==> src/rtl/rotate_share_arbiter.sv <==
// Two requesters share one 8-bit rotate-left unit; ROT_ARB_STATS_EN adds saturating per-requester grant counters.
// Accept at edge N -> rsp_valid after edge N+1; one op in flight, readies stay low until the response is taken.
module rotate_share_arbiter #(
  parameter int RR    = 1,
  parameter int CNT_W = 8
) (
  input  logic       clk,
  input  logic       reset,
  input  logic       req0_valid,
  input  logic [7:0] req0_data,
  input  logic [2:0] req0_amt,
  output logic       req0_ready,
  input  logic       req1_valid,
  input  logic [7:0] req1_data,
  input  logic [2:0] req1_amt,
  output logic       req1_ready,
  output logic       rsp_valid,
  output logic [7:0] rsp_data,
  output logic       rsp_id,
  input  logic       rsp_ready,
  output logic       busy
`ifdef ROT_ARB_STATS_EN
  ,
  output logic [CNT_W-1:0] gnt_cnt0,
  output logic [CNT_W-1:0] gnt_cnt1
`endif
);

  typedef enum logic [1:0] {IDLE, CALC, RESP} state_t;

  typedef struct packed {
    logic [7:0] data;
    logic [2:0] amt;
    logic       id;
  } op_t;

  if (CNT_W < 1) begin : g_cnt_w_check
    $error("CNT_W must be at least 1");
  end

  state_t      state_q, state_d;
  op_t         op_q, op_d;
  logic        last_grant;
  logic        pick1;
  logic        accept;
  logic [15:0] rot_wide;
  logic [7:0]  rot;

  // Rotating a doubled copy left leaves the wrapped bits in the upper byte.
  assign rot_wide = {op_q.data, op_q.data} << op_q.amt;
  assign rot      = rot_wide[15:8];
  assign busy     = (state_q != IDLE);
  assign op_d     = pick1 ? {req1_data, req1_amt, 1'b1} : {req0_data, req0_amt, 1'b0};

  always_comb begin
    state_d    = state_q;
    pick1      = 1'b0;
    accept     = 1'b0;
    req0_ready = 1'b0;
    req1_ready = 1'b0;
    if (req0_valid && req1_valid)
      pick1 = (RR != 0) ? ~last_grant : 1'b0;
    else
      pick1 = req1_valid;
    case (state_q)
      IDLE: begin
        if ((req0_valid || req1_valid) && !reset) begin
          accept     = 1'b1;
          req0_ready = ~pick1;
          req1_ready = pick1;
          state_d    = CALC;
        end
      end
      CALC:    state_d = RESP;
      RESP:    if (rsp_ready) state_d = IDLE;
      default: state_d = IDLE;
    endcase
  end

  always_ff @(posedge clk) begin
    if (reset) begin
      state_q    <= IDLE;
      op_q       <= '0;
      last_grant <= 1'b1;
      rsp_valid  <= 1'b0;
      rsp_data   <= 8'h00;
      rsp_id     <= 1'b0;
    end else begin
      state_q <= state_d;
      if (accept) begin
        op_q       <= op_d;
        last_grant <= pick1;
      end
      if (state_q == CALC) begin
        rsp_data  <= rot;
        rsp_id    <= op_q.id;
        rsp_valid <= 1'b1;
      end else if (state_q == RESP && rsp_ready) begin
        rsp_valid <= 1'b0;
      end
    end
  end

`ifdef ROT_ARB_STATS_EN
  always_ff @(posedge clk) begin
    if (reset) begin
      gnt_cnt0 <= '0;
      gnt_cnt1 <= '0;
    end else if (accept) begin
      if (!pick1 && gnt_cnt0 != '1) gnt_cnt0 <= gnt_cnt0 + 1'b1;
      if (pick1 && gnt_cnt1 != '1)  gnt_cnt1 <= gnt_cnt1 + 1'b1;
    end
  end
`endif

endmodule

==> config.mk <==
export PLATFORM = asap7
export DESIGN_NAME = rotate_share_arbiter
export DESIGN_NICKNAME = d
export VERILOG_FILES = /design/src/rtl/rotate_share_arbiter.sv
export SDC_FILE = /design/constraint.sdc
export NUM_CORES = 1
export LEC_CHECK = 0
export ABC_AREA = 1
export ABC_CLOCK_PERIOD_IN_PS = 180
export BUFFER_PORTS_ARGS = -buffer_cell BUFx2_ASAP7_75t_R
export CAP_MARGIN = 10
export CORE_UTILIZATION = 50
export CORNER = BC
export DETAILED_ROUTE_END_ITERATION = 10
export GPL_ROUTABILITY_DRIVEN = 0
export PLACE_DENSITY = 0.72
export SLEW_MARGIN = 20
export SYNTH_ARGS = -nofsm -noshare
export SYNTH_HDL_FRONTEND = slang
export SYNTH_SLANG_ARGS = --single-unit
==> constraint.sdc <==
# times in ps, capacitances in fF
create_clock -name clk -period 180 [get_ports clk]
set_input_delay 27 -clock clk [delete_from_list [all_inputs] [get_ports clk]]
set_output_delay 27 -clock clk [all_outputs]
set_load 5 [all_outputs]
Word level (Yosys, flattened, before mapping)
Cells that the tools add are included.
Storage, ports and cells
  bits of input ports: 27
  memories kept: 0
  register bits after elaboration: 25
  bits in read-only memories: 0
  latch bits: 0
  memory bits (writable): 0
  output and inout bits: 13
  logic and storage cells: 37
Cells by class
  multiply operators: 0
  shifts and indexed selects: 1
  reductions and logical operators: 9
  order comparisons: 0
  muxes and demuxes: 13
  divide/modulo/power cells: 0
  equal/unequal tests: 4
  add/sub/neg operators: 0
  bitwise operators: 2
Operators with widths (count)
  $shl 16x3->16: 1
  $mux 12: 1
  $mux 1: 9
  $pmux 2 s3: 1
  $mux 2: 2
  $ne 2x2->1 const B: 2
  $reduce_bool 2->1: 2
  $logic_and 1x1->1: 3
  $eq 2x1->1 const B: 1
  $eq 2x2->1 const B: 1
  $logic_not 2->1: 1
  $not 1->1: 2
  $reduce_and 2->1: 1
  $logic_not 1->1: 1
  $logic_or 1x1->1: 1

Depth between registers and ports, before layout
Gate-level depths: netlist of run 1.
  word-level depth: 5
  depth in mapped cells: 7
  depth with buffers taken out: 6

Worst setup path before layout of run 1
OpenSTA, ideal clock, no wires.
  path kind: flip-flop to output port
  from: register state_q[0]
  to: output req1_ready
  slack: 14.4 ps
  cell stages (with the launch flop): 6
  arrival: 138.6 ps
  buffers on the path: 0
  required time: 153.0 ps
  path through: DFFHQNx1 NAND2x2 AO21x2 NOR2x2 NAND2x1 INVx1
Between the ends
  word-level cells in the longest chain between the ends: 2
RTL lines
  start, declared: RTL line 41  | state_t state_q, state_d;
  start signal, assigned: RTL line 89  | state_q <= state_d;
  $logic_not 2->1: RTL line 65  | case (state_q)
  $mux 1: RTL line 65
  end, declared: RTL line 16  | output logic req1_ready,
Every way passes these cells.

Worst setup path after layout of run 1
  from: register state_q[1]
  to: output req0_ready
Between the ends
  word-level cells in the longest chain between the ends: 2
RTL lines
  $logic_not 2->1: RTL line 65
  $mux 1: RTL line 65
  end, declared: RTL line 12  | output logic req0_ready,
Every way passes these cells.

==> results of run 1 <==
-- final timing paths --
path	start	to	slack [ps]	cells past startpoint
worst min-delay path	rsp_ready	rsp_valid	8	3
worst max-delay path	state_q[1]	req0_ready	-11	6
worst max register to register	state_q[1]	op_q[8]	6	8
worst min register to register	op_q[0]	op_q[0]	36	1
-- repair_timing --
| item | in CTS | in global routing |
|---|---|---|
| setup buffers | 2 | 1 |
| pin swaps | 1 | 1 |
| gates resized for setup | 3 | 2 |
| setup endpoints to repair | 2 | 2 |
-- cell type report --
cell class / count / area share
clock buffer: 4 / 0.0154
multi-input combinational: 145 / 0.506
tap: 50 / 0.0495
timing repair buffer: 50 / 0.136
sequential: 25 / 0.248
inverter: 30 / 0.0456
-- cells in the mapped netlist --
master,count
BUFx2,8
BUFx4f,1
BUFx3,2
OAI21x1,23
AO21x1,12
AOI21x1,45
INVx2,2
NAND2x1,27
BUFx12f,1
NAND2x2,1
NOR2x1,9
OA21x2,2
AND2x2,24
AO21x2,1
INVx1,28
DFFHQNx1,25
NOR2x2,1
-- through the flow --
stage | worst slack, ps | area [µm²]
after floorplan | 14.4 | 24.6
after global placement | 26.8 | 28.6
after detailed placement | 25.6 | 28.6
after CTS | -11.4 | 29.3
after global routing | -16.4 | 29.4
final | -10.8 | 29.4
-- critical path: cells and delay by family, from the launching register on --
family                 cells  cell delay, ps
flip-flops                 1              50
buffers and inverters      2              24
AO/OA/AOI/OAI              1              22
AND/OR/NAND/NOR            3              30
-- layer usage --
| layer | track usage | part of all wire | vias up |
|---|---|---|---|
| M1 | - | - | 760 |
| M2 | 0.137 | 0.41 | 793 |
| M3 | 0.118 | 0.45 | 50 |
| M4 | 0.0266 | 0.089 | 17 |
| M5 | 0.0251 | 0.050 | 0 |
| M6 | 0 | 0 | 0 |
| M7 | 0 | 0 | - |
-- logic make-up after synthesis --
family          Yosys count
compound gates           83
simple gates             62
flops                    25
buf+inv                  42
-- where the power goes --
| part | total (µW) | switching (µW) | internal [µW] |
|---|---|---|---|
| Clock | 125 | 64.3 | 60.7 |
| Combinational | 226 | 138 | 88.0 |
| Sequential | 250 | 13.9 | 236 |
-- sequential cells by signal (all words and copies together) (netlist names) --
register and cells:
state_q 2, op_q 12, last_grant 1, rsp_valid 1
rsp_data 8, rsp_id 1
==> impl_metrics.py, run 1 <==
metrics = {
    "status": {
        "outcome": "finished with violations",
        "violations": "setup timing",
    },
    "setup_path": {
        "start_kind": "flop",
        "end_kind": "primary output",
        "crit_path_top_delay_cell": "DFFHQNx1",
        "critical_path_class": "flop to primary output",
        "cp.required_ps": 153,
        "crit_fanout": 3,
        "arrival_ps": 164,
        "path_cells": "NAND2x2 -> AO21x2 -> NOR2x2 -> NAND2x1 -> INVx1 -> BUFx3",
        "slowest_delay_ps": 50,
    },
    "yosys": {
        "synthAdderAreaFrac": 0,
        "synth_area_leader_cell": "DFFHQNx1",
        "syn-num-nets": 239,
        "netlist_top_cells_area": "DFFHQNx1 (30%), AOI21x1 (21%), OAI21x1 (11%)",
        "ys_seq_area_frac": 0.296,
        "synth_cells": 212,
        "synth-simple-area-share": 0.225,
        "synth-seq-cells": 25,
        "synth_comb_area_leader": "compound AO/OA/AOI/OAI gates",
        "syn_area_per_cell_um2": 0.116,
        "netlist_area_um2": 24.6,
        "synthXorXnorAreaFrac": 0,
        "yosysUniqueCellTypes": 17,
        "synth_compound_area_frac": 0.378,
        "synth_top_area_share": 0.296,
        "synth_warnings": 1,
    },
    "sta": {
        "timing_hold_violations_final": 0,
        "slew_viol_final": 0,
        "slew_headroom": 0.755,
        "fin_ws_ps": -10.8,
        "rsz0062_at_grt": "true",
        "timing.hold.ws_ps": 7.78,
        "max_freq_mhz": 5240,
        "skew_ps": 3.10,
        "fin_crit_ps": 191,
        "finalSetupViolations": 2,
        "period_share": 1.06,
        "setup_tns_ps": -20.1,
        "timing_worst_slew_pin_value_ps": 78.3,
    },
    "route": {
        "post_drt_wl_per_cell_um": 1.18,
        "dr_wl_m3_um": 161,
        "vias": 1620,
        "wl_m4_um": 32,
        "dr.pass1.iters": 2,
        "drt-m2-wl_um": 145,
        "wl_um": 358,
        "drc": 0,
        "ant_nets": 0,
        "vias_per_cell": 5.33,
        "first_iter_violations": 22,
    },
    "clock_tree": {
        "cts_hold_buf": 0,
        "cts_root_buf": "BUFx2",
        "clkLatencyLatePin_ps": 36,
        "clock-sinks": 25,
        "h-tree-depth": 1,
        "cts_buffers": 3,
        "cts_tree": "built",
        "path_clk_slew_ps": 31,
        "clock_path_buffers": 2,
    },
    "pwr": {
        "ir_worst_vdd_uv": 4740,
        "p_leak_uw": 0.0177,
        "power_uw": 601,
        "powerDensity_nw_per_um2": 20400,
    },
    "global_routing": {
        "globalRouteTotalUtil": 0.0627,
        "grt_max_degree": 33,
        "grt_pass1_wl_um": 666,
        "grt_pass1_vias": 1661,
        "overflow": 0,
    },
    "flow_run": {
        "maxCapViolations": 0,
    },
    "final_layout": {
        "fin_util": 0.626,
        "syn_to_final_growth_pct": 19.7,
        "final-seq-area_um2": 7.29,
        "drive_gt1_frac": 0.339,
        "multi_input_area_um2": 14.9,
        "mostFrequentLayoutCell": "AOI21x1",
        "diodes": 0,
        "n_fill_cell": 290,
        "layoutNonFillerInstCount": 304,
        "nNetsFinal": 282,
        "layout_common_cells": "AOI21x1 (45), BUFx2 (40), INVx1 (28)",
    },
    "floorplanning": {
        "fp.dieArea_um2": 81.2,
        "start_util": 0.523,
        "core_area_um2": 47.0,
        "die_w_um": 9.01,
        "io_pins": 40,
        "num_rows": 25,
        "die_y_um": 9.01,
    },
    "placement": {
        "post-place-cells": 297,
        "post-dp-hpwl_um": 305,
        "port_buffers": 39,
    },
    "min_path": {
        "hp-class": "primary input to flop",
    },
}
No activity file was read; power rests on OpenSTA's default activity.
==> run 2, diff against run 1 <==
--- a/config.mk
+++ b/config.mk
@@ -14,7 +14,8 @@
 export DETAILED_ROUTE_END_ITERATION = 10
 export GPL_ROUTABILITY_DRIVEN = 0
 export PLACE_DENSITY = 0.72
-export SLEW_MARGIN = 20
+export SKIP_LAST_GASP = 1
 export SYNTH_ARGS = -nofsm -noshare
 export SYNTH_HDL_FRONTEND = slang
 export SYNTH_SLANG_ARGS = --single-unit
+export TNS_END_PERCENT = 100
==> impl_metrics.py, run 2 (synthesis results as in run 1) <==
metrics = {
    "setup_path": {
        "end_kind": "primary output",
        "cp.required_ps": 153,
        "reg2reg_from": "state_q[1]",
        "worst-r2r-setup-slack_ps": -4,
        "rr_worst_depth": 8,
        "start_kind": "flop",
        "path_cells": "NAND2x2 -> AO21x2 -> NOR2x2 -> NAND2x1 -> INVx1 -> BUFx3",
        "r2r-end": "op_q[8]",
        "crit_path_top_delay_cell": "DFFHQNx1",
        "crit_fanout": 3,
        "slowest_delay_ps": 50,
        "critical_path_class": "flop to primary output",
        "arrival_ps": 164,
    },
    "route": {
        "drc": 0,
        "vias_per_cell": 5.33,
        "first_iter_violations": 20,
        "post_drt_wl_per_cell_um": 1.18,
        "ant_nets": 0,
        "dr.pass1.iters": 2,
        "wl_um": 358,
        "vias": 1620,
    },
    "status": {
        "outcome": "finished with violations",
        "violations": "setup timing",
    },
    "clock_tree": {
        "cts_tree": "built",
        "clkLatencyLatePin_ps": 36,
        "cts_buffers": 3,
        "cts_hold_buf": 0,
        "clock-sinks": 25,
        "h-tree-depth": 1,
        "path_clk_slew_ps": 31,
        "cts_root_buf": "BUFx2",
        "clock_path_buffers": 2,
    },
    "placement": {
        "pre_cts_ws_ps": 25.6,
        "port_buffers": 39,
        "post-place-cells": 297,
        "post-dp-hpwl_um": 305,
    },
    "floorplanning": {
        "num_rows": 25,
        "die_y_um": 9.01,
        "die_w_um": 9.01,
        "start_util": 0.523,
        "fp.dieArea_um2": 81.2,
        "io_pins": 40,
        "core_area_um2": 47.0,
    },
    "flow_run": {
        "maxCapViolations": 0,
    },
    "sta": {
        "rsz0062_at_grt": "true",
        "skew_ps": 3.10,
        "max_freq_mhz": 5240,
        "timing_worst_slew_pin_value_ps": 78.3,
        "timing_hold_violations_final": 0,
        "finalSetupViolations": 9,
        "fin_crit_ps": 191,
        "fin_ws_ps": -10.8,
        "timing.hold.ws_ps": 7.78,
        "period_share": 1.06,
        "slew_viol_final": 0,
        "slew_headroom": 0.755,
    },
    "final_layout": {
        "layout_common_cells": "AOI21x1 (45), BUFx2 (40), INVx1 (28)",
        "mostFrequentLayoutCell": "AOI21x1",
        "drive_gt1_frac": 0.339,
        "reg_top3": "op_q: 12 flops, rsp_data: 8 flops, state_q: 2 flops",
        "fin_util": 0.625,
        "diodes": 0,
        "layoutNonFillerInstCount": 304,
        "largest-register": "op_q",
        "n_fill_cell": 292,
        "syn_to_final_growth_pct": 19.4,
        "largest_reg_flops": 12,
        "final-seq-area_um2": 7.29,
        "multi_input_area_um2": 14.9,
        "nNetsFinal": 282,
    },
    "min_path": {
        "whs_path_depth": 3,
        "hp-class": "primary input to flop",
        "min_from": "rsp_ready",
        "min_to": "rsp_valid",
    },
    "pwr": {
        "powerDensity_nw_per_um2": 20400,
        "ir_worst_vdd_uv": 4740,
        "power_uw": 600,
        "p_leak_uw": 0.0176,
    },
    "global_routing": {
        "grt_max_degree": 33,
        "globalRouteTotalUtil": 0.0627,
        "overflow": 0,
        "grt_pass1_vias": 1661,
        "grt_pass1_wl_um": 666,
    },
}
run 2: worst max-delay path, delay by kind of cell (launching register included):
kind            cells  cell delay (ps)
flops               1               50
simple gates        3               30
buf+inv             2               24
compound gates      1               22
run 2: final cells by class:
type	count	area share
clock buffer	4	0.0154
inverter	30	0.0457
multi-input combinational	145	0.507
sequential	25	0.248
tap	50	0.0496
timing repair buffer	50	0.134
run 2: worst max path at each step:
stage	startpoint	endpoint	slack, ps	cells past startpoint
2_1_floorplan	state_q[0]	req1_ready	14	5
3_3_place_gp	state_q[0]	op_q[8]	27	6
3_5_place_dp	state_q[0]	req1_ready	26	6
4_1_cts	state_q[1]	req0_ready	-11	6
5_1_grt	state_q[1]	req0_ready	-16	6
6_report	state_q[1]	req0_ready	-11	6
run 2: where the power goes:
| part | switching, µW | total (µW) | internal, µW |
|---|---|---|---|
| logic | 138 | 225 | 87.2 |
| registers | 13.9 | 250 | 236 |
| clock network | 64.3 | 125 | 60.7 |
run 2: timing repair:
action / 4_1_cts / 5_1_grt
setup buffers: 2 / 1
gates resized for setup: 3 / 0
pin swaps: 1 / 1
endpoints found under the setup margin: 2 / 2
run 2: routing by layer:
metal / global-route usage / vias to the layer above / routed length (µm)
M7: 0 / - / 0
M6: 0 / 0 / 0
M5: 0.0251 / 0 / 18
M4: 0.0266 / 17 / 32
M3: 0.118 / 50 / 161
M2: 0.137 / 793 / 145
M1: - / 760 / -
run 2: per-stage QoR:
| stage | area, µm² | setup TNS (ps) |
|---|---|---|
| floorplan | 24.6 | 0 |
| global placement | 28.6 | 0 |
| detailed placement | 28.6 | 0 |
| CTS | 29.3 | -22.1 |
| global route | 29.4 | -113 |
| finish | 29.4 | -36.0 |
==> run 3, diff against run 2 <==
--- a/config.mk
+++ b/config.mk
@@ -9,10 +9,12 @@
 export ABC_CLOCK_PERIOD_IN_PS = 180
 export BUFFER_PORTS_ARGS = -buffer_cell BUFx2_ASAP7_75t_R
 export CAP_MARGIN = 10
+export CORE_ASPECT_RATIO = 0.75
 export CORE_UTILIZATION = 50
 export CORNER = BC
 export DETAILED_ROUTE_END_ITERATION = 10
 export GPL_ROUTABILITY_DRIVEN = 0
+export GPL_TIMING_DRIVEN = 0
 export PLACE_DENSITY = 0.72
 export SKIP_LAST_GASP = 1
 export SYNTH_ARGS = -nofsm -noshare
==> impl_metrics.py, run 3 (synthesis results as in run 1) <==
metrics = {
    "setup_path": {
        "cp.required_ps": 153,
        "arrival_ps": 163,
        "crit_fanout": 3,
        "critical_path_class": "flop to primary output",
        "end_kind": "primary output",
        "start_kind": "flop",
    },
    "global_routing": {
        "globalRouteTotalUtil": 0.0680,
        "grt_max_degree": 14,
        "overflow": 0,
        "grt_pass1_vias": 1744,
        "grt_pass1_wl_um": 728,
    },
    "final_layout": {
        "diodes": 0,
        "syn_to_final_growth_pct": 20.9,
        "mostFrequentLayoutCell": "BUFx2",
        "layout_common_cells": "BUFx2 (47), AOI21x1 (45), INVx1 (28)",
        "nNetsFinal": 290,
        "reg_top3": "op_q: 12 flops, rsp_data: 8 flops, state_q: 2 flops",
        "largest-register": "op_q",
        "drive_gt1_frac": 0.359,
        "largest_reg_flops": 12,
    },
    "placement": {
        "post-dp-hpwl_um": 336,
        "port_buffers": 38,
        "pre_cts_ws_ps": 11.1,
    },
    "route": {
        "vias_per_cell": 5.67,
        "drc": 0,
        "post_drt_wl_per_cell_um": 1.31,
        "dr.pass1.iters": 2,
        "vias": 1735,
        "first_iter_violations": 15,
        "wl_um": 401,
        "ant_nets": 0,
    },
    "floorplanning": {
        "die_y_um": 8.07,
        "io_pins": 40,
        "start_util": 0.515,
        "num_rows": 22,
        "die_w_um": 10.1,
        "core_area_um2": 47.8,
        "fp.dieArea_um2": 81.5,
    },
    "sta": {
        "max_freq_mhz": 5260,
        "fin_ws_ps": -10.3,
        "timing_worst_slew_pin_value_ps": 79.0,
        "skew_ps": 2.58,
        "timing_hold_violations_final": 0,
        "fin_crit_ps": 190,
        "rsz0062_at_grt": "true",
        "slew_viol_final": 0,
        "period_share": 1.06,
        "finalSetupViolations": 2,
        "slew_headroom": 0.753,
    },
    "clock_tree": {
        "cts_tree": "built",
        "cts_root_buf": "BUFx2",
        "path_clk_slew_ps": 31,
        "clock_path_buffers": 2,
        "clkLatencyLatePin_ps": 36,
        "clock-sinks": 25,
        "cts_buffers": 3,
        "h-tree-depth": 1,
        "cts_hold_buf": 0,
    },
    "min_path": {
        "hp-class": "primary input to flop",
    },
    "pwr": {
        "ir_worst_vdd_uv": 7890,
        "powerDensity_nw_per_um2": 19400,
        "p_leak_uw": 0.0180,
        "power_uw": 578,
    },
    "flow_run": {
        "maxCapViolations": 0,
    },
    "status": {
        "outcome": "finished with violations",
        "violations": "setup timing",
    },
}
==> run 3: timing repair <==
action / 4_1_cts / 5_1_grt
setup buffers: 6 / 2
setup endpoints to repair: 2 / 2
pin swaps: 3 / 1
gates resized for setup: 4 / 0
gates cloned: 0 / 0
==> run 3: cell type report <==
class                           instances  area, µm²
Buffer                                 12       1.15
Clock buffer                            4      0.292
Fill cell                             292       18.1
Inverter                               30       1.34
Multi-Input combinational cell        145       14.9
Sequential cell                        25       7.29
Tap cell                               44       1.28
Timing Repair Buffer                   46       3.50
==> run 3: worst paths after layout <==
check / from / endpoint / slack, ps / cells past startpoint
worst max-delay path: state_q[0] / req0_ready / -10 / 6
worst min-delay path: rsp_ready / rsp_valid / 8 / 3
worst max register to register: state_q[0] / op_q[8] / 9 / 8
worst min register to register: rsp_id / rsp_id / 37 / 1
==> run 3: worst max-delay path, stage by stage (launching register included) <==
cell      delay (ps)
DFFHQNx1          49
NAND2x2            8
AO21x2            22
NOR2x2            12
NAND2x1           10
INVx1              8
BUFx3             17
==> run 3: stage by stage <==
| step | hold slack (ps) | area, µm² | utilization | TNS [ps] | cells |
|---|---|---|---|---|---|
| floorplan | 33.5 | 24.6 | - | 0 | 212 |
| global placement | 36.2 | 28.6 | 0.599 | 0 | 294 |
| detailed placement | 36.4 | 28.6 | 0.599 | 0 | 294 |
| CTS | 7.34 | 29.6 | 0.619 | -21.3 | 304 |
| global route | 7.53 | 29.7 | 0.622 | -29.4 | 306 |
| finish | 7.94 | 29.7 | 0.622 | -18.2 | 306 |
==> run 3: routing by layer <==
metal	up-vias	wire [µm]	track usage
M5	0	12	0.0176
M2	886	181	0.164
M4	13	33	0.0331
M1	776	-	-
M6	0	0	0
M7	-	0	0
M3	60	173	0.120
==> run 3: power by group <==
group | switching [µW] | leakage, µW | internal (µW)
logic | 142 | 0.0138 | 93.5
registers | 13.3 | 0.00405 | 236
clock network | 62.6 | 0.000174 | 29.9
total | 218 | 0.0180 | 359
